**config.mk**
```make
export PLATFORM = asap7
export DESIGN_NAME = cache_sweep_controller_flat
export DESIGN_NICKNAME = d
export VERILOG_FILES = /design/src/rtl/cache_sweep_controller_pkg.sv /design/src/rtl/cache_sweep_controller_if.sv /design/src/rtl/cache_sweep_controller_rate_divider.sv /design/src/rtl/cache_sweep_controller.sv /design/src/flat_wrapper.sv
export SDC_FILE = /design/constraint.sdc
export NUM_CORES = 1
export LEC_CHECK = 0
export ABC_AREA = 1
export BUFFER_PORTS_ARGS = -buffer_cell BUFx2_ASAP7_75t_R
export CORE_ASPECT_RATIO = 0.8
export CORE_MARGIN = 1
export CORE_UTILIZATION = 50
export CORNER = BC
export CTS_CLUSTER_SIZE = 24
export DETAILED_ROUTE_END_ITERATION = 16
export HOLD_SLACK_MARGIN = 15.0
export PLACE_DENSITY = 0.7
export SLEW_MARGIN = 20
export SYNTH_ARGS = -nofsm -noshare
export SYNTH_HDL_FRONTEND = slang
export SYNTH_SLANG_ARGS = --single-unit
```
**constraint.sdc**
```tcl
# times in ps, capacitances in fF
create_clock -name clk -period 690 [get_ports clk]
set_clock_uncertainty 5 [all_clocks]
set_input_delay 103.5 -clock clk [delete_from_list [all_inputs] [get_ports clk]]
set_output_delay 103.5 -clock clk [all_outputs]
set_load 5 [all_outputs]
```
**src/rtl/cache_sweep_controller_pkg.sv**
```systemverilog
// Shared definitions for the cache sweep controller: FSM states, the percent
// scale and the width of the hit-rate quotient.
package cache_sweep_controller_pkg;

  typedef enum logic [1:0] {
    IDLE   = 2'd0,
    ACCESS = 2'd1,
    DIVIDE = 2'd2,
    DONE   = 2'd3
  } sweep_state_t;

  localparam int PERCENT = 100;

  // hits*100 needs seven extra bits above the count width since 100 < 2^7
  function automatic int quotient_width(input int cnt_w);
    return cnt_w + 7;
  endfunction

endpackage

```
**src/rtl/cache_sweep_controller_if.sv**
```systemverilog
// Request/response bus between the sweep controller and the cache.
interface cache_sweep_controller_if #(
  parameter int ADDR_W = 15,
  parameter int CNT_W  = 14
);
  logic              cache_read;
  logic              cache_write;
  logic [ADDR_W-1:0] address;
  logic              cache_ready;
  logic [CNT_W-1:0]  hit_count;

  modport master (
    output cache_read, cache_write, address,
    input  cache_ready, hit_count
  );

  modport slave (
    input  cache_read, cache_write, address,
    output cache_ready, hit_count
  );
endinterface

```
**src/rtl/cache_sweep_controller_rate_divider.sv**
```systemverilog
// Restoring unsigned divider, one quotient bit per cycle, W cycles per divide
// counting the start cycle. flush abandons a divide in flight; W must be >= 2.
module rate_divider #(
  parameter int W = 21
) (
  input  logic         clk,
  input  logic         rst,
  input  logic         start,
  input  logic         flush,
  input  logic [W-1:0] dividend,
  input  logic [W-1:0] divisor,
  output logic         busy,
  output logic         valid,
  output logic [W-1:0] quotient
);

  localparam int CNT_BITS = $clog2(W + 1);

  logic [W-1:0]        rem;
  logic [W-1:0]        divisor_q;
  logic [CNT_BITS-1:0] steps_left;
  logic [W-1:0]        rem_in, quo_in, dvs;
  logic [W:0]          trial;
  logic [W-1:0]        rem_next, quo_next;

  // The start cycle already performs the first step on the fresh operands,
  // which is why a full divide occupies exactly W edges.
  always_comb begin
    rem_in = start ? '0 : rem;
    quo_in = start ? dividend : quotient;
    dvs    = start ? divisor : divisor_q;
    trial  = {rem_in, quo_in[W-1]};
    if (trial >= {1'b0, dvs}) begin
      rem_next = W'(trial - {1'b0, dvs});
      quo_next = {quo_in[W-2:0], 1'b1};
    end else begin
      rem_next = trial[W-1:0];
      quo_next = {quo_in[W-2:0], 1'b0};
    end
  end

  always_ff @(posedge clk or posedge rst) begin
    if (rst) begin
      rem        <= '0;
      quotient   <= '0;
      divisor_q  <= '0;
      steps_left <= '0;
      busy       <= 1'b0;
      valid      <= 1'b0;
    end else begin
      valid <= 1'b0;
      if (flush) begin
        busy       <= 1'b0;
        steps_left <= '0;
      end else if (start) begin
        rem        <= rem_next;
        quotient   <= quo_next;
        divisor_q  <= divisor;
        steps_left <= CNT_BITS'(W - 1);
        busy       <= 1'b1;
      end else if (busy) begin
        rem        <= rem_next;
        quotient   <= quo_next;
        steps_left <= steps_left - CNT_BITS'(1);
        if (steps_left == CNT_BITS'(1)) begin
          busy  <= 1'b0;
          valid <= 1'b1;
        end
      end
    end
  end

endmodule

```
**src/rtl/cache_sweep_controller.sv**
```systemverilog
// Walks a strided address range through the cache, then divides the cache's
// hit counter by the number of accesses to report a hit rate in percent.
module cache_sweep_controller
  import cache_sweep_controller_pkg::*;
#(
  parameter int ADDR_W = 15,
  parameter int CNT_W  = 14,
  parameter int RATE_W = 7
) (
  input  logic                     clk,
  input  logic                     rst,
  input  logic                     start,
  input  logic                     abort,
  input  logic [ADDR_W-1:0]        cfg_base,
  input  logic [ADDR_W-1:0]        cfg_stride,
  input  logic [CNT_W-1:0]         cfg_count,
  input  logic                     cfg_write,
  cache_sweep_controller_if.master bus,
  output logic [CNT_W-1:0]         access_count,
  output logic                     busy,
  output logic                     done,
  output logic [RATE_W-1:0]        hit_rate
);

  localparam int Q_W = quotient_width(CNT_W);

  sweep_state_t      state, next_state;
  logic [ADDR_W-1:0] addr_q, stride_q;
  logic [CNT_W-1:0]  count_q, hits_capped;
  logic              write_q, div_first;
  logic              accept_start, handshake, finish, div_start;
  logic              div_busy, div_valid;
  logic [Q_W-1:0]    dividend, div_quot;
  logic [RATE_W-1:0] rate_clamped;

  always_ff @(posedge clk or posedge rst) begin
    if (rst) state <= IDLE;
    else     state <= next_state;
  end

  // Abort outranks everything; start is only honoured while not busy.
  always_comb begin
    next_state   = state;
    accept_start = 1'b0;
    handshake    = 1'b0;
    finish       = 1'b0;
    div_start    = 1'b0;
    if (abort) begin
      next_state = IDLE;
    end else begin
      case (state)
        IDLE, DONE: begin
          if (start) begin
            accept_start = 1'b1;
            next_state   = (cfg_count == '0) ? DONE : ACCESS;
          end
        end
        ACCESS: begin
          handshake = bus.cache_ready;
          if (handshake && ((access_count + CNT_W'(1)) == count_q))
            next_state = DIVIDE;
        end
        DIVIDE: begin
          div_start = div_first;
          if (!div_first && div_valid && !div_busy) begin
            finish     = 1'b1;
            next_state = DONE;
          end
        end
        default: next_state = IDLE;
      endcase
    end
  end

  // access_count is nonzero whenever DIVIDE runs, so the divisor is never zero
  always_comb begin
    hits_capped  = (bus.hit_count < access_count) ? bus.hit_count : access_count;
    dividend     = Q_W'(hits_capped) * Q_W'(PERCENT);
    rate_clamped = (div_quot > Q_W'(PERCENT)) ? RATE_W'(PERCENT) : div_quot[RATE_W-1:0];
  end

  always_ff @(posedge clk or posedge rst) begin
    if (rst) begin
      addr_q       <= '0;
      stride_q     <= '0;
      count_q      <= '0;
      write_q      <= 1'b0;
      access_count <= '0;
      hit_rate     <= '0;
      div_first    <= 1'b0;
    end else begin
      div_first <= (state == ACCESS) && (next_state == DIVIDE);
      if (accept_start) begin
        addr_q       <= cfg_base;
        stride_q     <= cfg_stride;
        count_q      <= cfg_count;
        write_q      <= cfg_write;
        access_count <= '0;
        if (cfg_count == '0) hit_rate <= '0;
      end else if (handshake) begin
        addr_q       <= addr_q + stride_q;
        access_count <= access_count + CNT_W'(1);
      end else if (finish) begin
        hit_rate <= rate_clamped;
      end
    end
  end

  rate_divider #(.W(Q_W)) u_rate_divider (
    .clk      (clk),
    .rst      (rst),
    .start    (div_start),
    .flush    (abort),
    .dividend (dividend),
    .divisor  (Q_W'(access_count)),
    .busy     (div_busy),
    .valid    (div_valid),
    .quotient (div_quot)
  );

  assign bus.cache_read  = (state == ACCESS) && !write_q;
  assign bus.cache_write = (state == ACCESS) && write_q;
  assign bus.address     = addr_q;
  assign busy            = (state == ACCESS) || (state == DIVIDE);
  assign done            = (state == DONE);

endmodule

```
**src/flat_wrapper.sv**
```systemverilog
// flat-port wrapper written by rule: the top's interface ports become plain ports
module cache_sweep_controller_flat import cache_sweep_controller_pkg::*;
#(
  parameter int ADDR_W = 15,
  parameter int CNT_W  = 14,
  parameter int RATE_W = 7
)
  (clk, rst, start, abort, cfg_base, cfg_stride, cfg_count, cfg_write, access_count, busy, done, hit_rate, bus_cache_read, bus_cache_write, bus_address, bus_cache_ready, bus_hit_count);
  cache_sweep_controller_if #(.ADDR_W(ADDR_W), .CNT_W(CNT_W)) bus_i ();
  input  logic clk;
  input  logic rst;
  input  logic start;
  input  logic abort;
  input  logic [ADDR_W-1:0] cfg_base;
  input  logic [ADDR_W-1:0] cfg_stride;
  input  logic [CNT_W-1:0] cfg_count;
  input  logic cfg_write;
  output logic [CNT_W-1:0] access_count;
  output logic busy;
  output logic done;
  output logic [RATE_W-1:0] hit_rate;
  output wire logic [$bits(bus_i.cache_read)-1:0] bus_cache_read;
  output wire logic [$bits(bus_i.cache_write)-1:0] bus_cache_write;
  output wire logic [$bits(bus_i.address)-1:0] bus_address;
  input wire logic [$bits(bus_i.cache_ready)-1:0] bus_cache_ready;
  input wire logic [$bits(bus_i.hit_count)-1:0] bus_hit_count;
  assign bus_cache_read = bus_i.cache_read;
  assign bus_cache_write = bus_i.cache_write;
  assign bus_address = bus_i.address;
  assign bus_i.cache_ready = bus_cache_ready;
  assign bus_i.hit_count = bus_hit_count;
  cache_sweep_controller #(.ADDR_W(ADDR_W), .CNT_W(CNT_W), .RATE_W(RATE_W)) u_core (.clk(clk), .rst(rst), .start(start), .abort(abort), .cfg_base(cfg_base), .cfg_stride(cfg_stride), .cfg_count(cfg_count), .cfg_write(cfg_write), .bus(bus_i), .access_count(access_count), .busy(busy), .done(done), .hit_rate(hit_rate));
endmodule
```
# Word level (Yosys, flattened, before mapping)

Index checks and enable logic that the tools add are counted.

Flip-flop bits (word level): 139
Output and inout port bits: 40
Logic and storage cells: 96

Add/subtract/negate cells: 4
Multipliers: 1
Magnitude comparators: 3
Eq/ne operators: 8
Mux-type cells: 46
Bitwise gates (word level): 1
Reductions and logical operators: 19

Operators with widths:

| operator                                             | number |
|---|---|
| two-way mux 21 bit                                   | 8 |
| two-way mux 14 bit                                   | 3 |
| two-way mux 7 bit                                    | 5 |
| two-way mux 15 bit                                   | 2 |
| >= comparator 22 x 21 -> 1 bit                       | 1 |
| > comparator 21 x 7 -> 1 bit (second input constant) | 1 |
| subtractor 21 bit                                    | 1 |
| multiplier 14 x 5 -> 19 bit (second input constant)  | 1 |
| two-way mux 1 bit                                    | 19 |
| adder 15 bit                                         | 1 |
| two-way mux 5 bit                                    | 3 |
| adder 14 x 1 -> 14 bit (second input constant)       | 1 |
| equality test 14 bit                                 | 1 |
| logical NOT 14 bit                                   | 1 |
| < comparator 14 bit                                  | 1 |
| two-way mux 2 bit                                    | 5 |
| equality test 2 bit (second input constant)          | 3 |
| logical AND 1 bit                                    | 6 |
| one-hot mux 2 bit (3 select lines)                   | 1 |
| nonzero test 2 bit                                   | 3 |
| equality test 5 x 1 -> 1 bit (second input constant) | 1 |
| subtractor 5 x 1 -> 5 bit (second input constant)    | 1 |
| logical NOT 1 bit                                    | 3 |
| AND reduction 3 bit                                  | 1 |
| other kinds (9)                                      | 9 |

# Logic depth before layout (Yosys ltp)

Gate-level depths: netlist of the first run.

Depth in word-level cells: 9
Depth in mapped cells: 31
Depth with buffers taken out: 29

# Modules after synthesis

Synthesis of the first run repeated with hierarchy kept, for this count alone.

Cells, all modules: 1589
Area total of the unflattened synthesis: 193.068 µm²

Modules (own cells, without submodules):

| module                 | times used | cells each | area each (µm²) | sequential area each (µm²) |
|---|---|---|---|---|
| cache_sweep_controller | 1          | 855        | 106.332         | 26.157 |
| rate_divider           | 1          | 734        | 86.736          | 26.536 |

# Worst setup path before layout of the first run

Ideal clock, no wire load.

Path kind: input to register
From: input port bus_hit_count[5]
To: register u_core.u_rate_divider.rem[2]
Library setup time: 15.1 ps
Arrival time: 599.6 ps
Data required time: 669.9 ps
Slack: 70.3 ps
Stages: 29
Path buffers: 3
Cells stage by stage: BUFx2 > XNOR2x2 > NOR2x1 > AOI21x1 > OAI21x1 > NAND2x2 > BUFx4f > NAND3x1 > NAND2x1 > XOR2x2 > XOR2x2 > NOR2x1 > FAx1 > INVx1 > NAND2x1 > AOI21x1 > AOI21x1 > OAI21x1 > NAND2x1 > NAND2x1 > AOI21x1 > AOI21x1 > OAI21x1 > NAND2x2 > NAND3x2 > NAND2x2 > BUFx6f > AO21x1 > OAI21x1

Word-level cells in the longest chain between the ends: 8
Elaborated cells on any way between the ends: 9
Classes of those cells: 1 x add/sub; 1 x mul; 2 x order compare; 5 x mux

RTL lines:

| what                                                                | RTL line                                                                             | text |
|---|---|---|
| start: declaration                                                  | flat_wrapper.sv:26                                                                   | `input wire logic [$bits(bus_i.hit_count)-1:0] bus_hit_count;` |
| < comparator 14 bit                                                 | cache_sweep_controller.sv:77                                                         | `hits_capped = (bus.hit_count < access_count) ? bus.hit_count : access_count;` |
| two-way mux 14 bit *                                                | cache_sweep_controller.sv:77                                                         |  |
| multiplier 14 x 5 -> 19 bit *                                       | cache_sweep_controller.sv:78                                                         | `dividend = Q_W'(hits_capped) * Q_W'(PERCENT);` |
| two-way mux 21 bit *                                                | cache_sweep_controller_rate_divider.sv:30                                            | `quo_in = start ? dividend : quotient;` |
| subtractor 21 bit or >= comparator 22 x 21 -> 1 bit (tied branches) | cache_sweep_controller_rate_divider.sv:34, cache_sweep_controller_rate_divider.sv:33 |  |
| two-way mux 21 bit *                                                | cache_sweep_controller_rate_divider.sv:33                                            | `if (trial >= {1'b0, dvs}) begin` |
| two-way mux 21 bit                                                  | cache_sweep_controller_rate_divider.sv:61                                            | `end else if (busy) begin` |
| two-way mux 21 bit *                                                | cache_sweep_controller_rate_divider.sv:55                                            | `end else if (start) begin` |
| end signal: assignment                                              | cache_sweep_controller_rate_divider.sv:56                                            | `rem <= rem_next;` |
| end signal: assignment                                              | cache_sweep_controller_rate_divider.sv:62                                            | `rem <= rem_next;` |
| end: declaration                                                    | cache_sweep_controller_rate_divider.sv:19                                            | `logic [W-1:0] rem;` |

Mark *: on every way between the ends. The rest lies on a longest branch, timed or not. The select of a mux whose other input is x is not followed.
A chain may end at the register's enable or synchronous reset.

# Worst setup path after layout of the first run

From: register u_core.access_count[11]
To: register u_core.u_rate_divider.rem[5]

Word-level cells in the longest chain between the ends: 8
Elaborated cells on any way between the ends: 10
Classes of those cells: 1 x add/sub; 1 x mul; 2 x order compare; 6 x mux

RTL lines:

| what                                                                | RTL line                                                                             | text |
|---|---|---|
| start: declaration                                                  | cache_sweep_controller.sv:19                                                         | `output logic [CNT_W-1:0] access_count,` |
| start signal: assignment                                            | cache_sweep_controller.sv:102                                                        | `access_count <= access_count + CNT_W'(1);` |
| < comparator 14 bit                                                 | cache_sweep_controller.sv:77                                                         |  |
| two-way mux 14 bit                                                  | cache_sweep_controller.sv:77                                                         |  |
| multiplier 14 x 5 -> 19 bit                                         | cache_sweep_controller.sv:78                                                         |  |
| two-way mux 21 bit                                                  | cache_sweep_controller_rate_divider.sv:30                                            |  |
| subtractor 21 bit or >= comparator 22 x 21 -> 1 bit (tied branches) | cache_sweep_controller_rate_divider.sv:34, cache_sweep_controller_rate_divider.sv:33 |  |
| two-way mux 21 bit *                                                | cache_sweep_controller_rate_divider.sv:33                                            |  |
| two-way mux 21 bit                                                  | cache_sweep_controller_rate_divider.sv:61                                            |  |
| two-way mux 21 bit *                                                | cache_sweep_controller_rate_divider.sv:55                                            |  |

Marks and branches as above.

==> results of run 1 <==
-- per-layer routing --
layer  share of wire  track usage
M2              0.42        0.286
M3              0.46        0.200
M4              0.11       0.0308
M5             0.019       0.0194
M6                 0            0
M7                 0            0
-- final cells by class --
type / count / area [um2] / area share
Multi-Input combinational cell: 1048 / 114 / 0.566
Clock buffer: 21 / 4.18 / 0.0208
Tie cell: 139 / 6.08 / 0.0302
Tap cell: 124 / 3.62 / 0.0179
Inverter: 213 / 9.48 / 0.0470
Clock inverter: 10 / 1.18 / 0.00586
Sequential cell: 139 / 52.7 / 0.262
Timing Repair Buffer: 125 / 10.1 / 0.0503
-- registers in the layout, summed over array words and instances (netlist names) --
register                          cells
u_core.u_rate_divider.divisor_q      21
u_core.u_rate_divider.quotient       21
u_core.u_rate_divider.rem            21
u_core.bus.address                   15
u_core.stride_q                      15
u_core.access_count                  14
u_core.count_q                       14
u_core.hit_rate                       7
u_core.u_rate_divider.steps_left      5
u_core.state                          2
u_core.div_first                      1
u_core.u_rate_divider.busy            1
u_core.u_rate_divider.valid           1
u_core.write_q                        1
-- cell usage after synthesis (10+ instances only) --
cell type	instances	area [um2]
AND3x1	28	2.45
NAND2x1	130	11.4
AND2x2	91	7.96
XNOR2x2	16	2.57
FAx1	10	2.04
NAND3x1	41	6.58
AO21x1	119	10.4
NOR2x1	176	15.4
XOR2x2	70	11.2
DFFASRHQNx1	139	52.7
NAND2x2	11	1.60
OAI21x1	127	14.8
BUFx2	51	3.72
AOI21x1	73	8.51
AO32x1	22	2.57
OA21x2	39	3.98
INVx1	207	9.05
AO221x1	16	2.33
AO22x1	19	2.49
-- final timing paths --
check | to | depth (start not counted)
max | u_core.u_rate_divider.rem[5] | 28
min | u_core.u_rate_divider.divisor_q[14] | 1
max reg2reg | u_core.u_rate_divider.rem[5] | 28
min reg2reg | u_core.u_rate_divider.divisor_q[14] | 1
max in group asynchronous | u_core.count_q[6] | 4
min in group asynchronous | u_core.u_rate_divider.rem[13] | 2
-- worst max-delay path, delay by kind of cell, from the launching register on --
family          cells  cell delay (ps)
compound gates      8              132
buf+inv             2               46
fa+ha+maj           1               19
xor+xnor            2               59
flops               1               59
simple gates       15              262
-- logic make-up (layout without fill, tap and decap cells) --
group                      Yosys count  after routing  share of synthesized area
xor gates and xnor gates            89             89                     0.0790
and+or+nand+nor                    518            518                      0.278
DFF                                139            139                      0.291
AOI/OAI and AO/OA                  428            428                      0.259
buffers and inverters              274            369                     0.0793
other                                1            139                   0.000241
adders and majority gates           13             13                     0.0134
-- power by group through the flow --
stage / clock [mW] / sequential, mW / combinational [mW]
floorplan: 0 / 0.537 / 1.26
global placement: 0 / 0.550 / 1.38
detailed placement: 0 / 0.549 / 1.40
CTS: 0.318 / 0.545 / 1.40
global route: 0.328 / 0.552 / 1.46
finish: 0.316 / 0.545 / 1.40
-- stage by stage --
stage	utilization	power, mW
2_1_floorplan	-	1.80
3_3_place_gp	0.550	1.93
3_5_place_dp	0.552	1.94
4_1_cts	0.567	2.26
5_1_grt	0.567	2.34
6_report	0.567	2.26
==> flow_summary.toml, run 1 <==
[run_status]
status = "finished clean"

[route]
drt_wl_total_um = 3870
num_vias = 13300
final_antenna_net_count = 0
wl_m4_um = 424
viasPerCell = 7.30
post-route-drc-count = 0
drt-m2-wl_um = 1610
post_drt_wl_per_cell_um = 2.13
drt_pre_antenna_iters = 4
first_iter_violations = 371
wl_m3_um = 1760

[sta]
relSlewSlack = 0.496
rsz0062_at_grt = "false"
hold_slack_ps = 36.2
finalHoldViolCount = 0
fin_crit_sh = 0.888
setup_viol = 0
finalWorstSetupSlack_ps = 77.1
min_period_ps = 613
tns_ps = 0
max_freq_ghz = 1.63
tightest_slew_ps = 161
slew_viol_final = 0

[grt]
grt_pass1_vias = 12000
gr-usage-all-layers = 0.109
grt_max_degree = 74
grt_pass1_wl_um = 6210
grt_overflow_total = 0

[cts]
clk_path_buf_depth = 2
cts_resized = 0
numCtsBuffers = 17
cts_setup_buffers = 0
root_buffer = "BUFx4"
cts_sinks = 139
hold_buffers = 0
clk_pin_slew_ps = 12
htree_num_levels = 4
clkLatencyLatePin_ps = 66
cts_tree = "built"

[cells_and_area]
final_nets = 1757
drive_above_1_share = 0.246
layout_commonest_cell = "INVx1"
num_antenna_cells = 0
fillCellCount = 1953
final_area_um2 = 201
finalNonFillerCells = 1819
area_growth_pct = 11.2
final_cell_mix = "INVx1 (206), NOR2x1 (176), DFFASRHQNx1 (139), TIEHIx1 (139), NAND2x1 (130)"

[worst_setup_path]
crit_required_ps = 731
critical_path_class = "register to register"
crit_arrival_ps = 653
max_stage_delay_ps = 59
end_kind = "register"
crit_start = "u_core.access_count[11]"
r2r_slack_ps = 77
crit_slowest_cell = "DFFASRHQNx1"
cp_max_fo = 21
r2r_start = "u_core.access_count[11]"
start_kind = "register"

[die]
rows = 62
start_util = 0.510
fp.dieW_um = 23.3
pin_count = 104
die-area_um2 = 443
die_h_um = 19.0
coreArea_um2 = 355

[min_path]
min_path_type = "register to register"
worstHoldStart = "u_core.u_rate_divider.divisor_q[14]"

[placement]
dp.cells = 1788
place_congestion = 0.585
dp_slack_ps = 25.1
io_buffers = 103
dpl-instance-area_um2 = 196
hpwl_um = 3100

[power_and_ir_drop]
p_leak_nw = 117
p_int_mw = 1.25
netSwitchingPower_mw = 1.01
seqPwrFrac = 0.241
pwr-share-comb = 0.620
swShare = 0.447
p_per_area_mw_per_mm2 = 11200
p_clk_frac = 0.140
peakVddDrop_uv = 4880

[logic_synthesis]
netlist_area_um2 = 181
yosysWarnings = 1
avgSynthCellArea_um2 = 0.124
synth_cell_types = 41
synth_seq_cells = 139
synthFlopType = "DFFASRHQNx1"
synth_cells = 1462
synthArstFlopShare = 1.00
synth-seq-area-share = 0.291

[run]
drv_cap = 0
Note: power is estimated with default switching activity, not from simulation.
==> run 2, diff against run 1 <==
--- a/config.mk
+++ b/config.mk
@@ -8,7 +8,7 @@
 export ABC_AREA = 1
 export BUFFER_PORTS_ARGS = -buffer_cell BUFx2_ASAP7_75t_R
 export CORE_ASPECT_RATIO = 0.8
-export CORE_MARGIN = 1
+export CORE_MARGIN = 0.5
 export CORE_UTILIZATION = 50
 export CORNER = BC
 export CTS_CLUSTER_SIZE = 24
==> flow_summary.toml, run 2 (synthesis results as in run 1) <==
[cells_and_area]
largestRegisters = "u_core.u_rate_divider.divisor_q: 21 flops, u_core.u_rate_divider.quotient: 21 flops, u_core.u_rate_divider.rem: 21 flops"
seqCellArea_um2 = 52.7
utilization = 0.567
multi_input_area_um2 = 114
area_growth_pct = 11.2
final_nets = 1756
fillCellCount = 1949
drive_above_1_share = 0.246
final_cell_mix = "INVx1 (206), NOR2x1 (176), DFFASRHQNx1 (139), TIEHIx1 (139), NAND2x1 (130)"
num_antenna_cells = 0
layout_commonest_cell = "INVx1"

[power_and_ir_drop]
p_leak_nw = 117
peakVddDrop_uv = 4560
total_power_mw = 2.26
p_per_area_mw_per_mm2 = 11200

[cts]
clk_path_buf_depth = 2
root_buffer = "BUFx4"
clkLatencyLatePin_ps = 65
hold_buffers = 0
numCtsBuffers = 17
cts_setup_buffers = 0
cts_sinks = 139
cts_tree = "built"
cts_resized = 0
htree_num_levels = 4
clk_pin_slew_ps = 12

[sta]
tightest_slew_ps = 154
finalWorstSetupSlack_ps = 66.2
max_freq_ghz = 1.60
slew_viol_final = 0
rsz0062_at_grt = "false"
min_period_ps = 624
tns_ps = 0
finalHoldViolCount = 0
hold_slack_ps = 35.4
relSlewSlack = 0.520
fin_crit_sh = 0.904
setup_viol = 0

[worst_setup_path]
end_kind = "register"
cp_max_fo = 17
critical_path_class = "register to register"
max_stage_delay_ps = 58
start_kind = "register"
crit_arrival_ps = 665
crit_required_ps = 731
crit_slowest_cell = "DFFASRHQNx1"

[run_status]
status = "finished clean"

[grt]
grt_max_degree = 92
grt_pass1_wl_um = 6130
grt_overflow_total = 0
grt_pass1_vias = 12100
gr-usage-all-layers = 0.118

[die]
die-area_um2 = 402
pin_count = 104
start_util = 0.510
coreArea_um2 = 355
fp.dieW_um = 22.3
die_h_um = 18.0
rows = 62

[placement]
dp_slack_ps = 20.1
io_buffers = 103
hpwl_um = 3020
place_congestion = 0.601

[route]
first_iter_violations = 299
post_drt_wl_per_cell_um = 2.12
num_vias = 13400
final_antenna_net_count = 0
drt_pre_antenna_iters = 4
post-route-drc-count = 0
viasPerCell = 7.39
drt_wl_total_um = 3850

[run]
drv_cap = 0

[min_path]
min_path_type = "register to register"
==> run 2: cell count changes in the layout (fill, tap and decap cells not counted), sizes merged <==
cell / before / now
CKINVDC: 1 / 2
INV: 222 / 221
==> run 2: area by class of cell <==
cell class	instances	share of cell area
Clock buffer	22	0.0211
Clock inverter	10	0.00680
Inverter	213	0.0470
Multi-Input combinational cell	1048	0.566
Sequential cell	139	0.262
Tap cell	124	0.0179
Tie cell	139	0.0302
Timing Repair Buffer	124	0.0490
==> run 2: final timing paths <==
path / cells after the start / slack, ps / endpoint / startpoint
max: 28 / 66 / u_core.u_rate_divider.rem[5] / u_core.access_count[11]
min: 1 / 35 / u_core.u_rate_divider.rem[6] / u_core.u_rate_divider.rem[6]
max reg2reg: 28 / 66 / u_core.u_rate_divider.rem[5] / u_core.access_count[11]
min reg2reg: 1 / 35 / u_core.u_rate_divider.rem[6] / u_core.u_rate_divider.rem[6]
max in group asynchronous: 3 / 527 / u_core.u_rate_divider.quotient[8] / rst
min in group asynchronous: 2 / 57 / u_core.stride_q[2] / rst
==> run 2: power breakdown <==
group | switching [mW] | internal, mW | total, mW | leakage [nW]
Clock | 0.136 | 0.179 | 0.315 | 4.71
Sequential | 0.110 | 0.439 | 0.549 | 15.8
Combinational | 0.768 | 0.628 | 1.40 | 96.2
Total | 1.01 | 1.25 | 2.26 | 117
==> run 2: worst max-delay path, delay by kind of cell, from the launching register on <==
family	cells	cell delay, ps
flops	1	58
xor+xnor	2	59
fa+ha+maj	1	20
compound gates	8	132
simple gates	15	271
buf+inv	2	46
==> run 2: per-stage QoR <==
stage	area [um2]	instances
6_report	201	1819
4_1_cts	201	1818
5_1_grt	201	1819
3_5_place_dp	196	1786
2_1_floorplan	187	1600
3_3_place_gp	196	1786
==> run 2: layer usage <==
metal  track usage  routed length (um)  vias up
M7               0                   0        -
M4          0.0361                 449       88
M6               0                   0        0
M3           0.214                1730      835
M2           0.310                1600     7459
M5          0.0189                  72        0
M1               -                   -     5055
